`config.mk`:
```
export PLATFORM = ihp-sg13g2
export DESIGN_NAME = k423_if_stage_flat
export DESIGN_NICKNAME = d
export VERILOG_FILES = /design/src/rtl/k423_if_stage_pkg.sv /design/src/rtl/k423_if_stage_if.sv /design/src/rtl/k423_if_stage_fifo.sv /design/src/rtl/k423_if_stage.sv /design/src/flat_wrapper.sv
export SDC_FILE = /design/constraint.sdc
export NUM_CORES = 1
export LEC_CHECK = 0
export ABC_AREA = 1
export BUFFER_PORTS_ARGS = -buffer_cell sg13g2_buf_2
export CAP_MARGIN = 20
export CORE_MARGIN = 25
export CORE_UTILIZATION = 25
export DETAILED_ROUTE_END_ITERATION = 16
export MAX_ROUTING_LAYER = Metal4
export PLACE_DENSITY = 0.48
export SYNTH_ARGS = -nofsm -noshare
export SYNTH_HDL_FRONTEND = slang
export SYNTH_SLANG_ARGS = --single-unit
export TNS_END_PERCENT = 1
```
`constraint.sdc`:
```
create_clock -name clk_i -period 2 [get_ports clk_i]
set_input_delay 0.1 -clock clk_i [delete_from_list [all_inputs] [get_ports clk_i]]
set_output_delay 0.1 -clock clk_i [all_outputs]
set_load 0.005 [all_outputs]
```
`src/rtl/k423_if_stage_pkg.sv`:
```
// Shared k423 fetch definitions: widths, reset PC, fetch-queue entry layout.
package k423_if_stage_pkg;
  localparam int XLEN = 32;
  localparam int ILEN = 32;
  localparam logic [XLEN-1:0] RESET_PC_DEF = 32'h8000_0000;

  typedef struct packed {
    logic [XLEN-1:0] pc;
    logic [ILEN-1:0] inst;
  } fq_entry_t;

  function automatic logic [XLEN-1:0] align_pc(input logic [XLEN-1:0] a);
    return a & ~XLEN'(3);
  endfunction
endpackage

```
`src/rtl/k423_if_stage_if.sv`:
```
// Instruction-memory request/response port of the k423 fetch stage.
interface k423_if_stage_if;
  import k423_if_stage_pkg::*;

  logic            req;
  logic [XLEN-1:0] addr;
  logic            gnt;
  logic            rvld;
  logic [ILEN-1:0] rdata;

  modport master (output req, addr, input gnt, rvld, rdata);
  modport slave  (input req, addr, output gnt, rvld, rdata);
endinterface

```
`src/rtl/k423_if_stage_fifo.sv`:
```
// Synchronous power-of-two FIFO with flush, occupancy count and full/empty flags.
module k423_if_stage_fifo #(
  parameter int WIDTH = 32,
  parameter int DEPTH = 2
) (
  input  logic                   clk_i,
  input  logic                   rst_i,
  input  logic                   flush_i,
  input  logic                   push_i,
  input  logic [WIDTH-1:0]       data_i,
  input  logic                   pop_i,
  output logic [WIDTH-1:0]       data_o,
  output logic [$clog2(DEPTH):0] cnt_o,
  output logic                   full_o,
  output logic                   empty_o
);
  localparam int AW = $clog2(DEPTH);

  logic [WIDTH-1:0] mem_q [DEPTH];
  logic [AW-1:0]    wr_q, rd_q;
  logic [AW:0]      cnt_q;

  always_ff @(posedge clk_i or posedge rst_i) begin
    if (rst_i) begin
      wr_q  <= '0;
      rd_q  <= '0;
      cnt_q <= '0;
    end else if (flush_i) begin
      wr_q  <= '0;
      rd_q  <= '0;
      cnt_q <= '0;
    end else begin
      if (push_i) wr_q <= wr_q + AW'(1);
      if (pop_i)  rd_q <= rd_q + AW'(1);
      cnt_q <= cnt_q + (AW+1)'(push_i) - (AW+1)'(pop_i);
    end
  end

  // Storage needs no reset; only count/pointers define validity.
  always_ff @(posedge clk_i) begin
    if (push_i && !flush_i) mem_q[wr_q] <= data_i;
  end

  assign data_o  = mem_q[rd_q];
  assign cnt_o   = cnt_q;
  assign full_o  = (cnt_q == (AW+1)'(DEPTH));
  assign empty_o = (cnt_q == '0);
endmodule

```
`src/rtl/k423_if_stage.sv`:
```
// k423 instruction fetch: owns the fetch PC, issues credit-limited imem requests,
// buffers in-order responses and squashes wrong-path fetches on WB redirects.
module k423_if_stage
  import k423_if_stage_pkg::*;
#(
  parameter logic [XLEN-1:0] RESET_PC  = RESET_PC_DEF,
  parameter int              FQ_DEPTH  = 2,
  parameter int              MAX_OUTST = 2
) (
  input  logic              clk_i,
  input  logic              rst_i,
  k423_if_stage_if.master   imem,
  input  logic              wb_bju_br_tkn_i,
  input  logic [XLEN-1:0]   wb_bju_br_tgt_i,
  input  logic              wb_excp_br_tkn_i,
  input  logic [XLEN-1:0]   wb_excp_br_tgt_i,
  input  logic              pcu_stall_pc_i,
  input  logic              pcu_stall_if_id_i,
  output logic              if_vld_o,
  output logic [XLEN-1:0]   if_pc_o,
  output logic [ILEN-1:0]   if_inst_o
);
  localparam int FCW = $clog2(FQ_DEPTH) + 1;
  localparam int OCW = $clog2(MAX_OUTST) + 1;

  logic            redirect;
  logic [XLEN-1:0] redir_tgt;
  logic [XLEN-1:0] pc_q, pc_d;
  logic [OCW-1:0]  drop_q, drop_d;

  logic [FCW-1:0]  fq_cnt;
  logic            fq_full, fq_empty, fq_push, fq_pop;
  fq_entry_t       fq_wdata, fq_head;
  logic [FCW:0]    fq_used;

  logic [OCW-1:0]  outst_cnt;
  logic            ifl_full, ifl_empty;
  logic [XLEN-1:0] ifl_pc;
  logic            issue, fire;

  assign redirect  = wb_bju_br_tkn_i | wb_excp_br_tkn_i;
  assign redir_tgt = align_pc(wb_excp_br_tkn_i ? wb_excp_br_tgt_i : wb_bju_br_tgt_i);

  assign fq_pop = ~fq_empty & ~pcu_stall_if_id_i & ~redirect;
  // A slot freed by this cycle's pop can back a new request: its response lands next cycle at the earliest.
  assign fq_used = {1'b0, fq_cnt} + (FCW+1)'(outst_cnt) - (FCW+1)'(fq_pop);
  assign issue   = ~rst_i & ~pcu_stall_pc_i & ~redirect & ~ifl_full &
                   (fq_used < (FCW+1)'(FQ_DEPTH));
  assign fire    = issue & imem.gnt;

  assign imem.req  = issue;
  assign imem.addr = pc_q;

  assign fq_push  = imem.rvld & (drop_q == '0) & ~redirect;
  assign fq_wdata = '{pc: ifl_pc, inst: imem.rdata};

  always_comb begin
    pc_d   = pc_q;
    drop_d = drop_q;
    if (redirect) begin
      pc_d   = redir_tgt;
      // Everything still in flight after this edge belongs to the old path.
      drop_d = outst_cnt - OCW'(imem.rvld);
    end else begin
      if (fire) pc_d = pc_q + XLEN'(4);
      if (imem.rvld && drop_q != '0) drop_d = drop_q - OCW'(1);
    end
  end

  always_ff @(posedge clk_i or posedge rst_i) begin
    if (rst_i) begin
      pc_q   <= RESET_PC;
      drop_q <= '0;
    end else begin
      pc_q   <= pc_d;
      drop_q <= drop_d;
    end
  end

  k423_if_stage_fifo #(.WIDTH($bits(fq_entry_t)), .DEPTH(FQ_DEPTH)) u_fetch_q (
    .clk_i   (clk_i),
    .rst_i   (rst_i),
    .flush_i (redirect),
    .push_i  (fq_push),
    .data_i  (fq_wdata),
    .pop_i   (fq_pop),
    .data_o  (fq_head),
    .cnt_o   (fq_cnt),
    .full_o  (fq_full),
    .empty_o (fq_empty)
  );

  k423_if_stage_fifo #(.WIDTH(XLEN), .DEPTH(MAX_OUTST)) u_inflight_q (
    .clk_i   (clk_i),
    .rst_i   (rst_i),
    .flush_i (1'b0),
    .push_i  (fire),
    .data_i  (pc_q),
    .pop_i   (imem.rvld),
    .data_o  (ifl_pc),
    .cnt_o   (outst_cnt),
    .full_o  (ifl_full),
    .empty_o (ifl_empty)
  );

  assign if_vld_o  = ~fq_empty;
  assign if_pc_o   = fq_empty ? '0 : fq_head.pc;
  assign if_inst_o = fq_empty ? '0 : fq_head.inst;

  a_fq_room: assert property (@(posedge clk_i) disable iff (rst_i)
    fq_push |-> (!fq_full || fq_pop));
  a_resp_expected: assert property (@(posedge clk_i) disable iff (rst_i)
    imem.rvld |-> !ifl_empty);
endmodule

```
`src/flat_wrapper.sv`:
```
// flat-port wrapper written by rule: the top's interface ports become plain ports
module k423_if_stage_flat import k423_if_stage_pkg::*;
#(
  parameter logic [XLEN-1:0] RESET_PC  = RESET_PC_DEF,
  parameter int              FQ_DEPTH  = 2,
  parameter int              MAX_OUTST = 2
)
  (clk_i, rst_i, wb_bju_br_tkn_i, wb_bju_br_tgt_i, wb_excp_br_tkn_i, wb_excp_br_tgt_i, pcu_stall_pc_i, pcu_stall_if_id_i, if_vld_o, if_pc_o, if_inst_o, imem_req, imem_addr, imem_gnt, imem_rvld, imem_rdata);
  k423_if_stage_if imem_i ();
  input  logic clk_i;
  input  logic rst_i;
  input  logic wb_bju_br_tkn_i;
  input  logic [XLEN-1:0] wb_bju_br_tgt_i;
  input  logic wb_excp_br_tkn_i;
  input  logic [XLEN-1:0] wb_excp_br_tgt_i;
  input  logic pcu_stall_pc_i;
  input  logic pcu_stall_if_id_i;
  output logic if_vld_o;
  output logic [XLEN-1:0] if_pc_o;
  output logic [ILEN-1:0] if_inst_o;
  output wire logic [$bits(imem_i.req)-1:0] imem_req;
  output wire logic [$bits(imem_i.addr)-1:0] imem_addr;
  input wire logic [$bits(imem_i.gnt)-1:0] imem_gnt;
  input wire logic [$bits(imem_i.rvld)-1:0] imem_rvld;
  input wire logic [$bits(imem_i.rdata)-1:0] imem_rdata;
  assign imem_req = imem_i.req;
  assign imem_addr = imem_i.addr;
  assign imem_i.gnt = imem_gnt;
  assign imem_i.rvld = imem_rvld;
  assign imem_i.rdata = imem_rdata;
  k423_if_stage #(.RESET_PC(RESET_PC), .FQ_DEPTH(FQ_DEPTH), .MAX_OUTST(MAX_OUTST)) u_core (.clk_i(clk_i), .rst_i(rst_i), .imem(imem_i), .wb_bju_br_tkn_i(wb_bju_br_tkn_i), .wb_bju_br_tgt_i(wb_bju_br_tgt_i), .wb_excp_br_tkn_i(wb_excp_br_tkn_i), .wb_excp_br_tgt_i(wb_excp_br_tgt_i), .pcu_stall_pc_i(pcu_stall_pc_i), .pcu_stall_if_id_i(pcu_stall_if_id_i), .if_vld_o(if_vld_o), .if_pc_o(if_pc_o), .if_inst_o(if_inst_o));
endmodule
```
== Word-level counts from Yosys, hierarchy flattened ==
Memory sizes are Yosys's and may differ from the RTL's.
Index checks and enable logic that the tools add are counted.
Word-level totals
  flip-flop bits (word level): 42
  RAM bits: 192
  input bits: 104
  output and inout port bits: 98
  logic and storage cells: 67
  memories: 2
Memories
  u_core.u_fetch_q.mem_q: depth 2, bits a word 64, read ports 1, clocked after memory_dff 0, wr ports 1, line k423_if_stage_fifo.sv:19  | logic [WIDTH-1:0] mem_q [DEPTH];
  u_core.u_inflight_q.mem_q: depth 2, bits a word 32, read ports 1, clocked after memory_dff 0, wr ports 1, line k423_if_stage_fifo.sv:19
Cells by class
  add/subtract/negate cells: 13
  order comparisons: 1
  equality and inequality tests: 1
  mux-type cells: 16
  bitwise logic cells: 16
  reduce and logical (&&, ||, !) cells: 10
Operator list (number)
  2-to-1 mux 32 bit: 5
  adder 32 x 3 -> 32 bit, second input constant: 1
  nonzero test 2 bit: 5
  AND 1 bit: 9
  2-to-1 mux 1 bit: 8
  2-to-1 mux 2 bit: 3
  NOT 1 bit: 6
  subtractor 2 x 1 -> 2 bit: 3
  adder 1 bit, second input constant: 4
  adder 2 x 1 -> 2 bit: 2
  zero test 2 bit: 2
  adder 2 x 2 -> 3 bit: 1
  < comparator 3 x 2 -> 1 bit, second input constant: 1
  subtractor 3 x 1 -> 3 bit: 1
  equality test 2 bit, second input constant: 1
  logical AND 1 bit: 2
  subtractor 2 x 1 -> 2 bit, second input constant: 1
  zero test 1 bit: 1
  bitwise OR 1 bit: 1

== Depth between registers and ports, before layout ==
Gate-level depths: netlist (run 1).
  word-level depth: 10
  gate-level depth with buffers: 16
  mapped depth without buffers: 15

== Hierarchy ==
A second synthesis (run 1) with hierarchy kept.
Second synthesis, totals
  cells, all modules: 1301
  area total of the unflattened synthesis: 21795.6 um2
By module, submodules not included
  k423_if_stage_fifo at u_core.u_fetch_q: instances 1, cells an instance 584, area an instance 11213.0 um2, sequential area each 6466.5 um2
  k423_if_stage_fifo at u_core.u_inflight_q: instances 1, cells an instance 308, area an instance 5740.8 um2, sequential area each 3331.2 um2
  k423_if_stage: instances 1, cells an instance 409, area an instance 4841.8 um2, sequential area each 1567.6 um2

== Worst setup path after synthesis (run 1) ==
Ideal clock, no wire load.
  kind: reg-to-reg
  start point: register u_core.pc_q[2], in the netlist u_core.imem.addr[2]
  end point: register u_core.pc_q[31], in the netlist u_core.imem.addr[31]
  library setup time: 118 ps
  arrival time: 1965 ps
  required time: 1882 ps
  setup slack: -83 ps
  cell stages (with the launch flop): 17
  buffers on the path: 1
  clock period less this slack: 2083 ps
  path through: dfrbpq_1 > nand2_2 > nor3_2 > nand4_1 > buf_4 > nor3_2 > nand4_1 > nor3_2 > nand4_1 > nor3_2 > nand4_1 > nor3_2 > nand3_1 > nand2_1 > nand3_1 > nand2_1 > nand2_2
Between the ends
  cells in the longest elaborated chain, start to end: 3
RTL lines
  start, declared: line k423_if_stage.sv:28  | logic [XLEN-1:0] pc_q, pc_d;
  start signal, assigned: line k423_if_stage.sv:75  | pc_q <= pc_d;
  adder 32 x 3 -> 32 bit: line k423_if_stage.sv:65  | if (fire) pc_d = pc_q + XLEN'(4);
  2-to-1 mux 32 bit: line k423_if_stage.sv:65
  2-to-1 mux 32 bit: line k423_if_stage.sv:60  | if (redirect) begin
Every way passes these cells. The select of a mux whose other input is x is not followed.
A chain may end at the register's enable or synchronous reset.

== Worst setup path after layout (run 1) ==
Ends and elaborated chain as after synthesis.

==> summary.md, run 1 <==
| Metric | Value |
|---|---|
| Status | `finished, violations left` |
| Violated checks | `setup timing` |
| CP Capture Type | `register` |
| PD cells | `558.8 mW/mm²` |
| Setup-failing EPs final | `3` |
| Dpl hpwl | `36.37 mm` |
| Sink Count | `224` |
| Biggest cell delay along the critical path | `0.19 ns` |
| Critical-path cell list | `nand2_2 > nor3_2 > nand4_1 > nor3_2 > nand4_1 > buf_2 > nor3_2 > nand4_1 > nor3_2 > nand4_1 > nor3_2 > buf_8 > nand3_1 > nand2_1 > nand3_1 > nand2_1 > nand2_2` |
| Metal4 GRT Util | `0%` |
| Vias | `9,182` |
| First-pass iteration count of the detailed router | `4` |
| Worst path arrival time | `2.15 ns` |
| Grt ovf | `0` |
| Hold WS | `0.04245 ns` |
| Hold path cells | `3` |
| Clock transition at path regs | `0.02 ns` |
| Max-fanout violation count | `0` |
| Buffers & Inverters on Critical Path | `2` |
| Diode count | `0` |
| Total CTS buffers | `33` |
| Layout Cells excl Fill | `1,713` |
| Least-Margin Pin Slew | `0.3790 ns` |
| Detailed-route wire length | `44.91 mm` |
| Total core area | `0.07855 mm²` |
| Post-route cell area | `0.02499 mm²` |
| Via/cell ratio | `5.360` |
| Layout area overhead | `26.28%` |
| Max-slew violations | `0` |
| Largest net degree at the start of global routing | `9` |
| Unrepaired setup endpoints after global routing | `true` |
| Starting Density | `25.19%` |
| Die height | `331.3 µm` |
| Crit-path leading delay family | `simple AND/OR/NAND/NOR gates` |
| Place WS | `-0.07444 ns` |
| Setup_tns | `-0.01944 ns` |
| Fin worst setup slack | `-0.01447 ns` |
| Final #Nets | `1,819` |
| Tapcells | `0` |
| Worst hold path class | `in -> reg` |
| FF+latch count, synth | `224` |
| Cell count after synthesis | `1,228` |
| Min Clock Period, post-route | `2.014 ns` |
| Drt drc | `0` |
| Seq/Total Area, Yosys | `55.46%` |
| Cell area after synthesis | `0.01979 mm²` |
| PortBufs | `193` |
| Worst reg2reg path depth | `17` |
| Endpoints failing hold | `0` |
| Antenna Nets Post-Route | `0` |
| Gp weighted congestion | `0.6854` |
| Synth unique cells | `23` |
| H-Tree Depth | `2` |
| Period utilization | `100.7%` |
| Metal3 usage | `10.03%` |
| Final core utilization | `31.81%` |
| Metal2 Usage GRT | `10.96%` |
| Stages on worst setup path | `17` |
| Final setup skew | `0.005298 ns` |
| CP dominant cell by count | `nor3_2` |
| Post-Syn Area per Cell | `16.11 µm²` |
| CTS max path bufs | `3` |
| Number of fill cells | `5,281` |
| Rel. slew slack | `84.88%` |
| # IOs | `202` |
| Row cnt | `74` |
| Initial antenna violation count | `0` |
| Achievable Freq | `496.4 MHz` |
| Detailed Route Iter0 Violations | `306` |
| First-pass GRT wire length | `67.76 mm` |
| MaxCap Viol Count | `0` |
| Die outline width | `331.3 µm` |
| Kind of critical path | `reg -> reg` |
| Most used routing layer | `Metal2` |
| Wire length per cell | `26.22 µm` |
| Total track usage | `7.236%` |
| Skew-Pair Late Insertion Delay | `0.25 ns` |
| CTS tree | `built` |
| Placed Instances | `1,674` |
| CP required | `2.13 ns` |
| Total power | `13.96 mW` |
| Worst Setup Start Kind | `register` |
| Vias in the first global route | `10,020` |
| VDD IR max | `7453 µV` |
| Die ar. | `0.1098 mm²` |
| Placed cell areas | `0.02339 mm²` |
| Share of layout cells above drive strength 1 | `14.54%` |
| Root Buffer | `buf_16` |
| Warnings from Yosys | `1` |
| CP max stage cell | `dfrbpq_2` |
| CP max FO | `7` |
| Leak | `3452 nW` |
final timing paths:
kind	start	endpoint	slack [ns]
max	u_core.imem.addr[2]$_DFFE_PP0P_	u_core.imem.addr[31]$_DFFE_PP1P_	-0.01
min	imem_rdata[17]	u_core.u_fetch_q.mem_q[1][17]$_DFFE_PP_	0.04
max reg2reg	u_core.imem.addr[2]$_DFFE_PP0P_	u_core.imem.addr[31]$_DFFE_PP1P_	-0.01
min reg2reg	u_core.u_inflight_q.mem_q[1][24]$_DFFE_PP_	u_core.u_inflight_q.mem_q[1][24]$_DFFE_PP_	0.28
max in group asynchronous	rst_i	u_core.imem.addr[29]$_DFFE_PP0P_	1.23
min in group asynchronous	rst_i	u_core.u_inflight_q.cnt_o[1]$_DFF_PP0_	0.21
cell type report:
cell class                 count  area (µm²)  share of cell area, %
sequential                   224       10980                  43.93
multi-input combinational    747        7238                  28.97
timing repair buffer         356        3008                  12.04
clock buffer                  33        1497                  5.991
tie                          188        1364                  5.461
inverter                     165       901.8                  3.609
timing repair:
item                                   4_1_cts  5_1_grt
hold buffers                                 4        0
setup buffers                                1        1
gates cloned                                 0        0
endpoints found under the hold margin        5        0
resized for setup                            0        4
setup endpoints to repair                    5       69
synth_stat cells:
master	count	area share (%)
nand2_2	2	0.11
xnor2_1	8	0.59
buf_4	2	0.15
nor3_1	4	0.18
mux2_1	70	6.4
xor2_1	1	0.073
nand3_1	24	1.1
tielo	1	0.037
nand4_1	6	0.33
a22oi_1	19	1.0
a21oi_1	115	5.3
nor3_2	5	0.41
a221oi_1	32	2.3
dfrbpq_1	224	55
nand2b_1	6	0.28
o21ai_1	183	8.4
nor2_1	102	3.7
buf_1	87	3.2
tiehi	1	0.037
inv_2	2	0.073
buf_2	1	0.046
nand2_1	170	6.2
inv_1	163	4.5
routing by layer:
| metal | share of wire [%] | vias up | wire length [µm] |
|---|---|---|---|
| Metal5 | 0 | - | 0 |
| Metal2 | 47 | 4079 | 20960 |
| Metal3 | 53 | 70 | 23650 |
| Metal1 | - | 5033 | - |
| Metal4 | 0.67 | 0 | 299 |
logic make-up (layout without fill, tap and decap cells):
kind of cell | after synthesis | in the layout | share of synthesized area, %
mux | 70 | 70 | 6.419
simple gates | 319 | 319 | 12.39
compound gates | 349 | 349 | 17.05
xor+xnor | 9 | 9 | 0.6603
buf+inv | 255 | 554 | 7.942
other cells | 2 | 188 | 0.07336
flops | 224 | 224 | 55.46
worst min-delay path, delay by kind of cell:
family	cells	cell delay (ns)
buf+inv	2	0.10
compound gates	1	0.06
power by group:
| group | switching, mW | total [mW] | internal [mW] |
|---|---|---|---|
| combinational | 0.967 | 1.86 | 0.896 |
| clock | 1.31 | 3.71 | 2.40 |
| sequential | 0.446 | 8.39 | 7.94 |
cell usage in the layout (no fill, tap or decap), types with 19 or more instances in the layout:
| cell | Yosys | layout |
|---|---|---|
| a21oi_1 | 115 | 115 |
| o21ai_1 | 183 | 183 |
| dfrbpq_1 | 224 | 222 |
| buf_1 | 87 | 149 |
| nand2_1 | 170 | 170 |
| buf_2 | 1 | 201 |
| nand3_1 | 24 | 24 |
| inv_1 | 163 | 163 |
| a221oi_1 | 32 | 32 |
| buf_16 | 0 | 33 |
| nor2_1 | 102 | 101 |
| tiehi | 1 | 184 |
| a22oi_1 | 19 | 19 |
| mux2_1 | 70 | 70 |
flip-flops by register name, indices dropped and copies added (netlist names):
register	cells
u_core.u_inflight_q.mem_q	60
u_core.u_inflight_q.rd_q	1
u_core.u_fetch_q.mem_q	124
u_core.u_inflight_q.cnt_o	2
u_core.u_inflight_q.wr_q	1
u_core.u_fetch_q.rd_q	1
u_core.imem.addr	30
u_core.drop_q	2
u_core.u_fetch_q.cnt_o	2
u_core.u_fetch_q.wr_q	1
Power figures use the tool's default switching activity.
==> inputs of run 2 (changes only) <==
--- a/config.mk
+++ b/config.mk
@@ -13,6 +13,7 @@
 export DETAILED_ROUTE_END_ITERATION = 16
 export MAX_ROUTING_LAYER = Metal4
 export PLACE_DENSITY = 0.48
+export SKIP_CTS_REPAIR_TIMING = 1
 export SYNTH_ARGS = -nofsm -noshare
 export SYNTH_HDL_FRONTEND = slang
 export SYNTH_SLANG_ARGS = --single-unit
==> run 2 against run 1 <==
  * The run still ends with setup timing unresolved
  * Critical path depth unchanged
  * First-iteration DRC count increased by 12%
  * Via count decreased by 0.24%
  * Power about the same
  * Global-route usage about the same
  * Sequential cell count unchanged
  * Worst hold slack got worse by 0.013 ns
  * Register-to-register slack got worse by 0.04 ns
  * Combinational power about the same
  * Cell count decreased by 0.23%
==> summary.md, run 2 (synthesized netlist as in run 1, its figures left out) <==
| Metric | Value |
|---|---|
| Rel. slew slack | `84.91% (about the same)` |
| Hold WS | `0.02979 ns (-0.01266 ns)` |
| Sink Count | `224 (unchanged)` |
| MaxCap Viol Count | `0 (unchanged)` |
| Tapcells | `0 (unchanged)` |
| Detailed Route Iter0 Violations | `342 (+12%)` |
| Min Clock Period, post-route | `2.056 ns (+0.04192 ns)` |
| Die height | `331.3 µm (unchanged)` |
| Share of layout cells above drive strength 1 | `14.57% (+0.034 points)` |
| Achievable Freq | `486.3 MHz (-2.0%)` |
| First-pass iteration count of the detailed router | `4 (unchanged)` |
| Storage element area | `0.01098 mm² (unchanged)` |
| CP required | `2.13 ns (about the same)` |
| PD cells | `559.9 mW/mm² (+0.20%)` |
| Unrepaired setup endpoints after global routing | `true` |
| Die outline width | `331.3 µm (unchanged)` |
| Die ar. | `0.1098 mm² (unchanged)` |
| Area of the multi-input gates | `0.007238 mm² (unchanged)` |
| CTS tree | `built` |
| Fin worst setup slack | `-0.05639 ns (-0.04192 ns)` |
| FF-to-FF Start | `u_core.imem.addr[2]$_DFFE_PP0P_` |
| Final #Nets | `1,815 (-0.22%)` |
| CP Capture Type | `register` |
| Final setup skew | `0.005365 ns (+0.00006650 ns)` |
| Biggest cell delay along the critical path | `0.19 ns (about the same)` |
| Hold EP | `u_core.u_inflight_q.rd_q$_DFFE_PP0P_` |
| CP max FO | `7 (unchanged)` |
| Leak | `3455 nW (about the same)` |
| Status | `finished, violations left` |
| Hold_sp | `imem_rvld` |
| Vias | `9,160 (-0.24%)` |
| Total track usage | `7.235% (about the same)` |
| Max reg flops | `124 (unchanged)` |
| Max-fanout violation count | `0 (unchanged)` |
| Number of fill cells | `5,283 (+0.038%)` |
| Most common cell after layout, fill and taps aside | `dfrbpq_1` |
| Clock transition at path regs | `0.03 ns (about the same)` |
| Period utilization | `102.8% (+2.1 points)` |
| CTS max path bufs | `3 (unchanged)` |
| Place WS | `-0.07444 ns (unchanged)` |
| Hold path cells | `2 (-1)` |
| Skew-Pair Late Insertion Delay | `0.25 ns (about the same)` |
| Diode count | `0 (unchanged)` |
| Layout area overhead | `25.95%` |
| H-Tree Depth | `2 (unchanged)` |
| Via/cell ratio | `5.360 (about the same)` |
| Kind of critical path | `reg -> reg` |
| Setup-failing EPs final | `5 (+2)` |
| Worst hold path class | `in -> reg` |
| # IOs | `202 (unchanged)` |
| Gp weighted congestion | `0.6854 (unchanged)` |
| Worst reg2reg path depth | `17 (unchanged)` |
| Dpl hpwl | `36.37 mm (unchanged)` |
| Flop2flop setup slack | `-0.06 ns (-0.04 ns)` |
| Drt drc | `0 (unchanged)` |
| Least-Margin Pin Slew | `0.3785 ns (-0.0005610 ns)` |
| Largest net degree at the start of global routing | `9 (unchanged)` |
| Worst Setup Start Kind | `register` |
| CP max stage cell | `dfrbpq_2` |
| Max-slew violations | `0 (unchanged)` |
| Initial antenna violation count | `0 (unchanged)` |
| CP dominant cell by count | `nor3_2` |
| Starting Density | `25.19% (unchanged)` |
| Endpoints failing hold | `0 (unchanged)` |
| RR Endpoint | `u_core.imem.addr[31]$_DFFE_PP1P_` |
| Reg with most FFs | `u_core.u_fetch_q.mem_q` |
| Root Buffer | `buf_16` |
| Grt ovf | `0 (unchanged)` |
| First-pass GRT wire length | `67.71 mm (about the same)` |
| PortBufs | `193 (unchanged)` |
| Row cnt | `74 (unchanged)` |
| Critical-path cell list | `nand2_2 > nor3_2 > nand4_1 > nor3_2 > nand4_1 > buf_2 > nor3_2 > nand4_1 > nor3_2 > nand4_1 > nor3_2 > buf_8 > nand3_1 > nand2_1 > nand3_1 > nand2_1 > nand2_2` |
| Detailed-route wire length | `44.91 mm (about the same)` |
| Antenna Nets Post-Route | `0 (unchanged)` |
| Most frequent cells in the layout | `dfrbpq_1 (222), buf_2 (201), tiehi (184), o21ai_1 (183), nand2_1 (170)` |
| VDD IR max | `4967 µV (-33%)` |
| Total core area | `0.07855 mm² (unchanged)` |
| Vias in the first global route | `9,998 (-0.20%)` |
| Wire length per cell | `26.28 µm (+0.23%)` |
| Violated checks | `setup timing` |
| Total CTS buffers | `33 (unchanged)` |
| Worst path arrival time | `2.19 ns (+0.04 ns)` |
[run 2: metal layers]
layer	track usage, %	up-vias	wire [µm]
Metal5	-	-	0
Metal4	0	0	256
Metal3	10.03	56	23630
Metal2	10.96	4082	21020
Metal1	-	5022	-
[run 2: cell type report]
class	instances	share of cell area, %
flip-flops and latches	224	44.05
multi-input cells	747	29.04
repair buffers	352	11.81
clock buffers	33	6.007
tie cells	188	5.475
inverters	165	3.618
[run 2: worst max path at each step]
stage / start / end
global placement: u_core.imem.addr[2]$_DFFE_PP0P_ / u_core.imem.addr[31]$_DFFE_PP1P_
global route: u_core.imem.addr[2]$_DFFE_PP0P_ / u_core.imem.addr[29]$_DFFE_PP0P_
CTS: u_core.imem.addr[2]$_DFFE_PP0P_ / u_core.imem.addr[31]$_DFFE_PP1P_
detailed placement: wb_bju_br_tkn_i / u_core.u_inflight_q.mem_q[1][21]$_DFFE_PP_
finish: u_core.imem.addr[2]$_DFFE_PP0P_ / u_core.imem.addr[31]$_DFFE_PP1P_
floorplan: u_core.imem.addr[2]$_DFFE_PP0P_ / u_core.imem.addr[31]$_DFFE_PP1P_
[run 2: where the power goes]
group          internal [mW]  switching [mW]
Clock                   2.40            1.30
Combinational          0.892           0.966
Sequential              7.94           0.445
[run 2: worst max-delay path: cells and delay by family (launching register included)]
kind | cells | cell delay [ns]
AND/OR/NAND/NOR | 15 | 1.52
buffers and inverters | 2 | 0.22
flip-flops | 1 | 0.19
[run 2: metrics by stage]
stage / TNS [ns] / instance area (µm²) / power, mW / utilization, % / cells
floorplan: -0.3382 / 21140 / 9.662 / - / 1414
global placement: -0.05739 / 23390 / 10.29 / 29.78 / 1674
detailed placement: -2.443 / 23390 / 10.34 / 29.78 / 1674
CTS: -0.2526 / 24890 / 14.11 / 31.69 / 1707
global route: -1.603 / 24920 / 14.62 / 31.73 / 1709
finish: -0.2180 / 24920 / 13.95 / 31.73 / 1709
==> inputs of run 3 (changes only) <==
--- a/config.mk
+++ b/config.mk
@@ -5,14 +5,13 @@
 export SDC_FILE = /design/constraint.sdc
 export NUM_CORES = 1
 export LEC_CHECK = 0
-export ABC_AREA = 1
 export BUFFER_PORTS_ARGS = -buffer_cell sg13g2_buf_2
 export CAP_MARGIN = 20
 export CORE_MARGIN = 25
 export CORE_UTILIZATION = 25
 export DETAILED_ROUTE_END_ITERATION = 16
+export GPL_ROUTABILITY_DRIVEN = 1
 export MAX_ROUTING_LAYER = Metal4
-export PLACE_DENSITY = 0.48
 export SKIP_CTS_REPAIR_TIMING = 1
 export SYNTH_ARGS = -nofsm -noshare
 export SYNTH_HDL_FRONTEND = slang
==> run 3 against run 2 <==
  * The run now ends clean
  * Die area is 3.3% higher
  * Power is 2.5% higher
  * Combinational power grew 10%
  * Critical path type unchanged
  * Largest power group unchanged
==> summary.md, run 3 <==
| Metric | Value |
|---|---|
| Hold path cells | `3 (+1)` |
| MaxCap Viol Count | `0 (unchanged)` |
| # IOs | `202 (unchanged)` |
| CTS tree | `built` |
| Stages on worst setup path | `8 (-9)` |
| Layout Cells excl Fill | `1,555 (-9.0%)` |
| Grt ovf | `0 (unchanged)` |
| Top post-synthesis cells by count | `dfrbpq_1 (224), a21oi_1 (170), mux2_1 (129)` |
| Worst Setup Start Kind | `register` |
| Sink Count | `224 (unchanged)` |
| PortBufs | `193 (unchanged)` |
| Most common cell in the netlist | `dfrbpq_1` |
| Post-route cell area | `0.02496 mm² (+0.15%)` |
| Unrepaired setup endpoints after global routing | `false` |
| CP Capture Type | `register` |
| Kind of critical path | `reg -> reg` |
| Max-slew violations | `0 (unchanged)` |
| Max reg flops | `124 (unchanged)` |
| Crit-path leading delay family | `buffers and inverters` |
| Starting Density | `25.35% (+0.16 points)` |
| FF+latch count, synth | `224 (unchanged)` |
| Min Clock Period, post-route | `1.657 ns (-0.3992 ns)` |
| Reg with most FFs | `u_core.u_fetch_q.mem_q` |
| Setup_tns | `0 ns (+0.2180 ns)` |
| Most frequent cells in the layout | `dfrbpq_1 (224), buf_2 (200), tiehi (184), a21oi_1 (170), mux2_1 (129)` |
| Biggest cell delay along the critical path | `0.32 ns (+0.13 ns)` |
| Share of layout cells above drive strength 1 | `16.33% (+1.8 points)` |
| Worst reg2reg path depth | `8 (-9)` |
| Clock transition at path regs | `0.03 ns (about the same)` |
| PD cells | `573.0 mW/mm² (+2.3%)` |
| Worst hold path class | `in -> reg` |
| Drt drc | `0 (unchanged)` |
| Final #Nets | `1,661 (-8.5%)` |
| CP max FO | `8 (+1)` |
| Largest net degree at the start of global routing | `9 (unchanged)` |
| Cell area after synthesis | `0.02056 mm² (+3.9%)` |
| Critical-path cell list | `a21oi_1 > a22oi_1 > buf_1 > buf_2 > buf_1 > or2_1 > or4_1 > nand4_1` |
| Initial antenna violation count | `0 (unchanged)` |
| Root Buffer | `buf_16` |
| XOR/XNOR Fraction of Synth Area | `1.059% (+0.40 points)` |
| Total core area | `0.08110 mm² (+3.3%)` |
| Die height | `336.8 µm (+1.6%)` |
| Detailed-route wire length | `45.67 mm (+1.7%)` |
| Die ar. | `0.1134 mm² (+3.3%)` |
| Buffers & Inverters on Critical Path | `3 (+1)` |
| Row cnt | `75 (+1.4%)` |
| Achievable Freq | `603.4 MHz (+24%)` |
| Total CTS buffers | `33 (unchanged)` |
| H-Tree Depth | `2 (unchanged)` |
| Endpoints failing hold | `0 (unchanged)` |
| Max-fanout violation count | `0 (unchanged)` |
| Synth top area share | `53.37% (-2.1 points)` |
| Total track usage | `7.154% (-0.081 points)` |
| Least-Margin Pin Slew | `0.4074 ns (+0.02897 ns)` |
| Worst path arrival time | `1.77 ns (-0.42 ns)` |
| Setup-failing EPs final | `0 (-5)` |
| Vias | `8,657 (-5.5%)` |
| Layout area overhead | `21.38%` |
| Skew-Pair Late Insertion Delay | `0.25 ns (about the same)` |
| Leak | `3640 nW (+5.4%)` |
| Post-synth top flop | `dfrbpq_1` |
| Seq/Total Area, Yosys | `53.37% (-2.1 points)` |
| CP dominant cell by count | `buf_1` |
| Synth unique cells | `36 (+57%)` |
| Die outline width | `336.8 µm (+1.6%)` |
| Via/cell ratio | `5.567 (+3.9%)` |
| Post-Syn Area per Cell | `18.29 µm² (+14%)` |
| Detailed Route Iter0 Violations | `303 (-11%)` |
| Vias in the first global route | `9,480 (-5.2%)` |
| Placed cell areas | `0.02344 mm² (+0.22%)` |
| Post-synthesis mux area share | `11.68% (+5.3 points)` |
| Rel. slew slack | `83.75% (-1.2 points)` |
| Final setup skew | `0.006890 ns (+0.001526 ns)` |
| Largest family of logic cells by synthesized area | `simple AND/OR/NAND/NOR gates` |
| Placed Instances | `1,521 (-9.1%)` |
| Cell taking the most area after synthesis | `dfrbpq_1` |
| CP max stage cell | `a22oi_1` |
| Diode count | `0 (unchanged)` |
| First-pass GRT wire length | `67.87 mm (+0.25%)` |
| Antenna Nets Post-Route | `0 (unchanged)` |
| Gp weighted congestion | `0.7288 (+6.3%)` |
| First-pass iteration count of the detailed router | `4 (unchanged)` |
| VDD IR max | `10,690 µV (+120%)` |
| Most common cell after layout, fill and taps aside | `dfrbpq_1` |
| Compound-Gate Fraction of Synth Area | `10.22% (-6.8 points)` |
| CP required | `2.11 ns (-0.02 ns)` |
| Fraction of the mapped netlist area in simple logic gates | `16.77% (+4.4 points)` |
| CTS max path bufs | `3 (unchanged)` |
| Tapcells | `0 (unchanged)` |
| Period utilization | `82.86% (-20 points)` |
| Wire length per cell | `29.37 µm (+12%)` |
| Dpl hpwl | `37.15 mm (+2.1%)` |
| Cell count after synthesis | `1,124 (-8.5%)` |
| Status | `finished clean` |
| Synth top area cells | `dfrbpq_1 (53%), mux2_1 (11%), a21oi_1 (7.5%)` |
| Warnings from Yosys | `1 (unchanged)` |
==> run 3: changes by cell type after synthesis, sizes merged, moves of 19 or more <==
cell,change
a221oi,-24
inv,-136
mux2,+62
o21ai,-162
nor2b,+44
a21oi,+55
nand2b,+61
buf,+19
nand2,-85
==> run 3: worst reg2reg max path, delay by kind of cell (launching register included) <==
| family | cells | stage delay (ns) |
|---|---|---|
| AO/OA/AOI/OAI | 2 | 0.42 |
| flip-flops | 1 | 0.24 |
| buffers and inverters | 3 | 0.52 |
| AND/OR/NAND/NOR | 3 | 0.34 |
==> run 3: cell type report <==
cell class	count	area [µm²]
Clock buffer	33	1497
Fill cell	5333	56150
Inverter	29	157.9
Multi-Input combinational cell	760	8167
Sequential cell	224	10970
Tie cell	188	1364
Timing Repair Buffer	321	2798
==> run 3: power breakdown <==
part / switching (mW) / internal [mW] / total [mW]
clock: 1.30 / 2.40 / 3.70
sequential: 0.540 / 8.02 / 8.56
combinational: 0.972 / 1.07 / 2.05
==> run 3: kinds of logic after synthesis <==
group / count (synthesis)
other: 2
muxes: 132
DFF: 224
and+or+nand+nor: 391
xor gates and xnor gates: 15
buffers and inverters: 138
AOI/OAI and AO/OA: 222
==> run 3: path summary, 6_finish.rpt <==
kind / from / end / slack [ns]
worst max register to register: u_core.u_inflight_q.cnt_o[0]$_DFF_PP0_ / u_core.imem.addr[22]$_DFFE_PP0P_ / 0.34
worst min-delay path: wb_excp_br_tgt_i[13] / u_core.imem.addr[13]$_DFFE_PP0P_ / 0.03
min in group asynchronous: rst_i / u_core.imem.addr[10]$_DFFE_PP0P_ / 0.34
worst min register to register: u_core.u_fetch_q.mem_q[1][63]$_DFFE_PP_ / u_core.u_fetch_q.mem_q[1][63]$_DFFE_PP_ / 0.30
worst max-delay path: u_core.u_inflight_q.cnt_o[0]$_DFF_PP0_ / u_core.imem.addr[22]$_DFFE_PP0P_ / 0.34
max in group asynchronous: rst_i / u_core.imem.addr[21]$_DFFE_PP0P_ / 1.13
==> run 3: stage by stage <==
step	total power [mW]	hold WS, ns	util (%)	worst slack (ns)
3_3_place_gp	10.57	0.2904	28.91	0.3775
5_1_grt	14.92	0.005780	30.77	0.2031
4_1_cts	14.42	-0.005890	30.75	0.3017
6_report	14.30	0.03319	30.77	0.3428
3_5_place_dp	10.66	0.2890	28.91	0.3389
2_1_floorplan	9.973	0.2165	-	0.6419
==> run 3: layer usage <==
| layer | wire [µm] | track usage [%] |
|---|---|---|
| Metal5 | 0 | - |
| Metal4 | 376 | 0 |
| Metal3 | 21790 | 8.998 |
| Metal2 | 23500 | 11.99 |
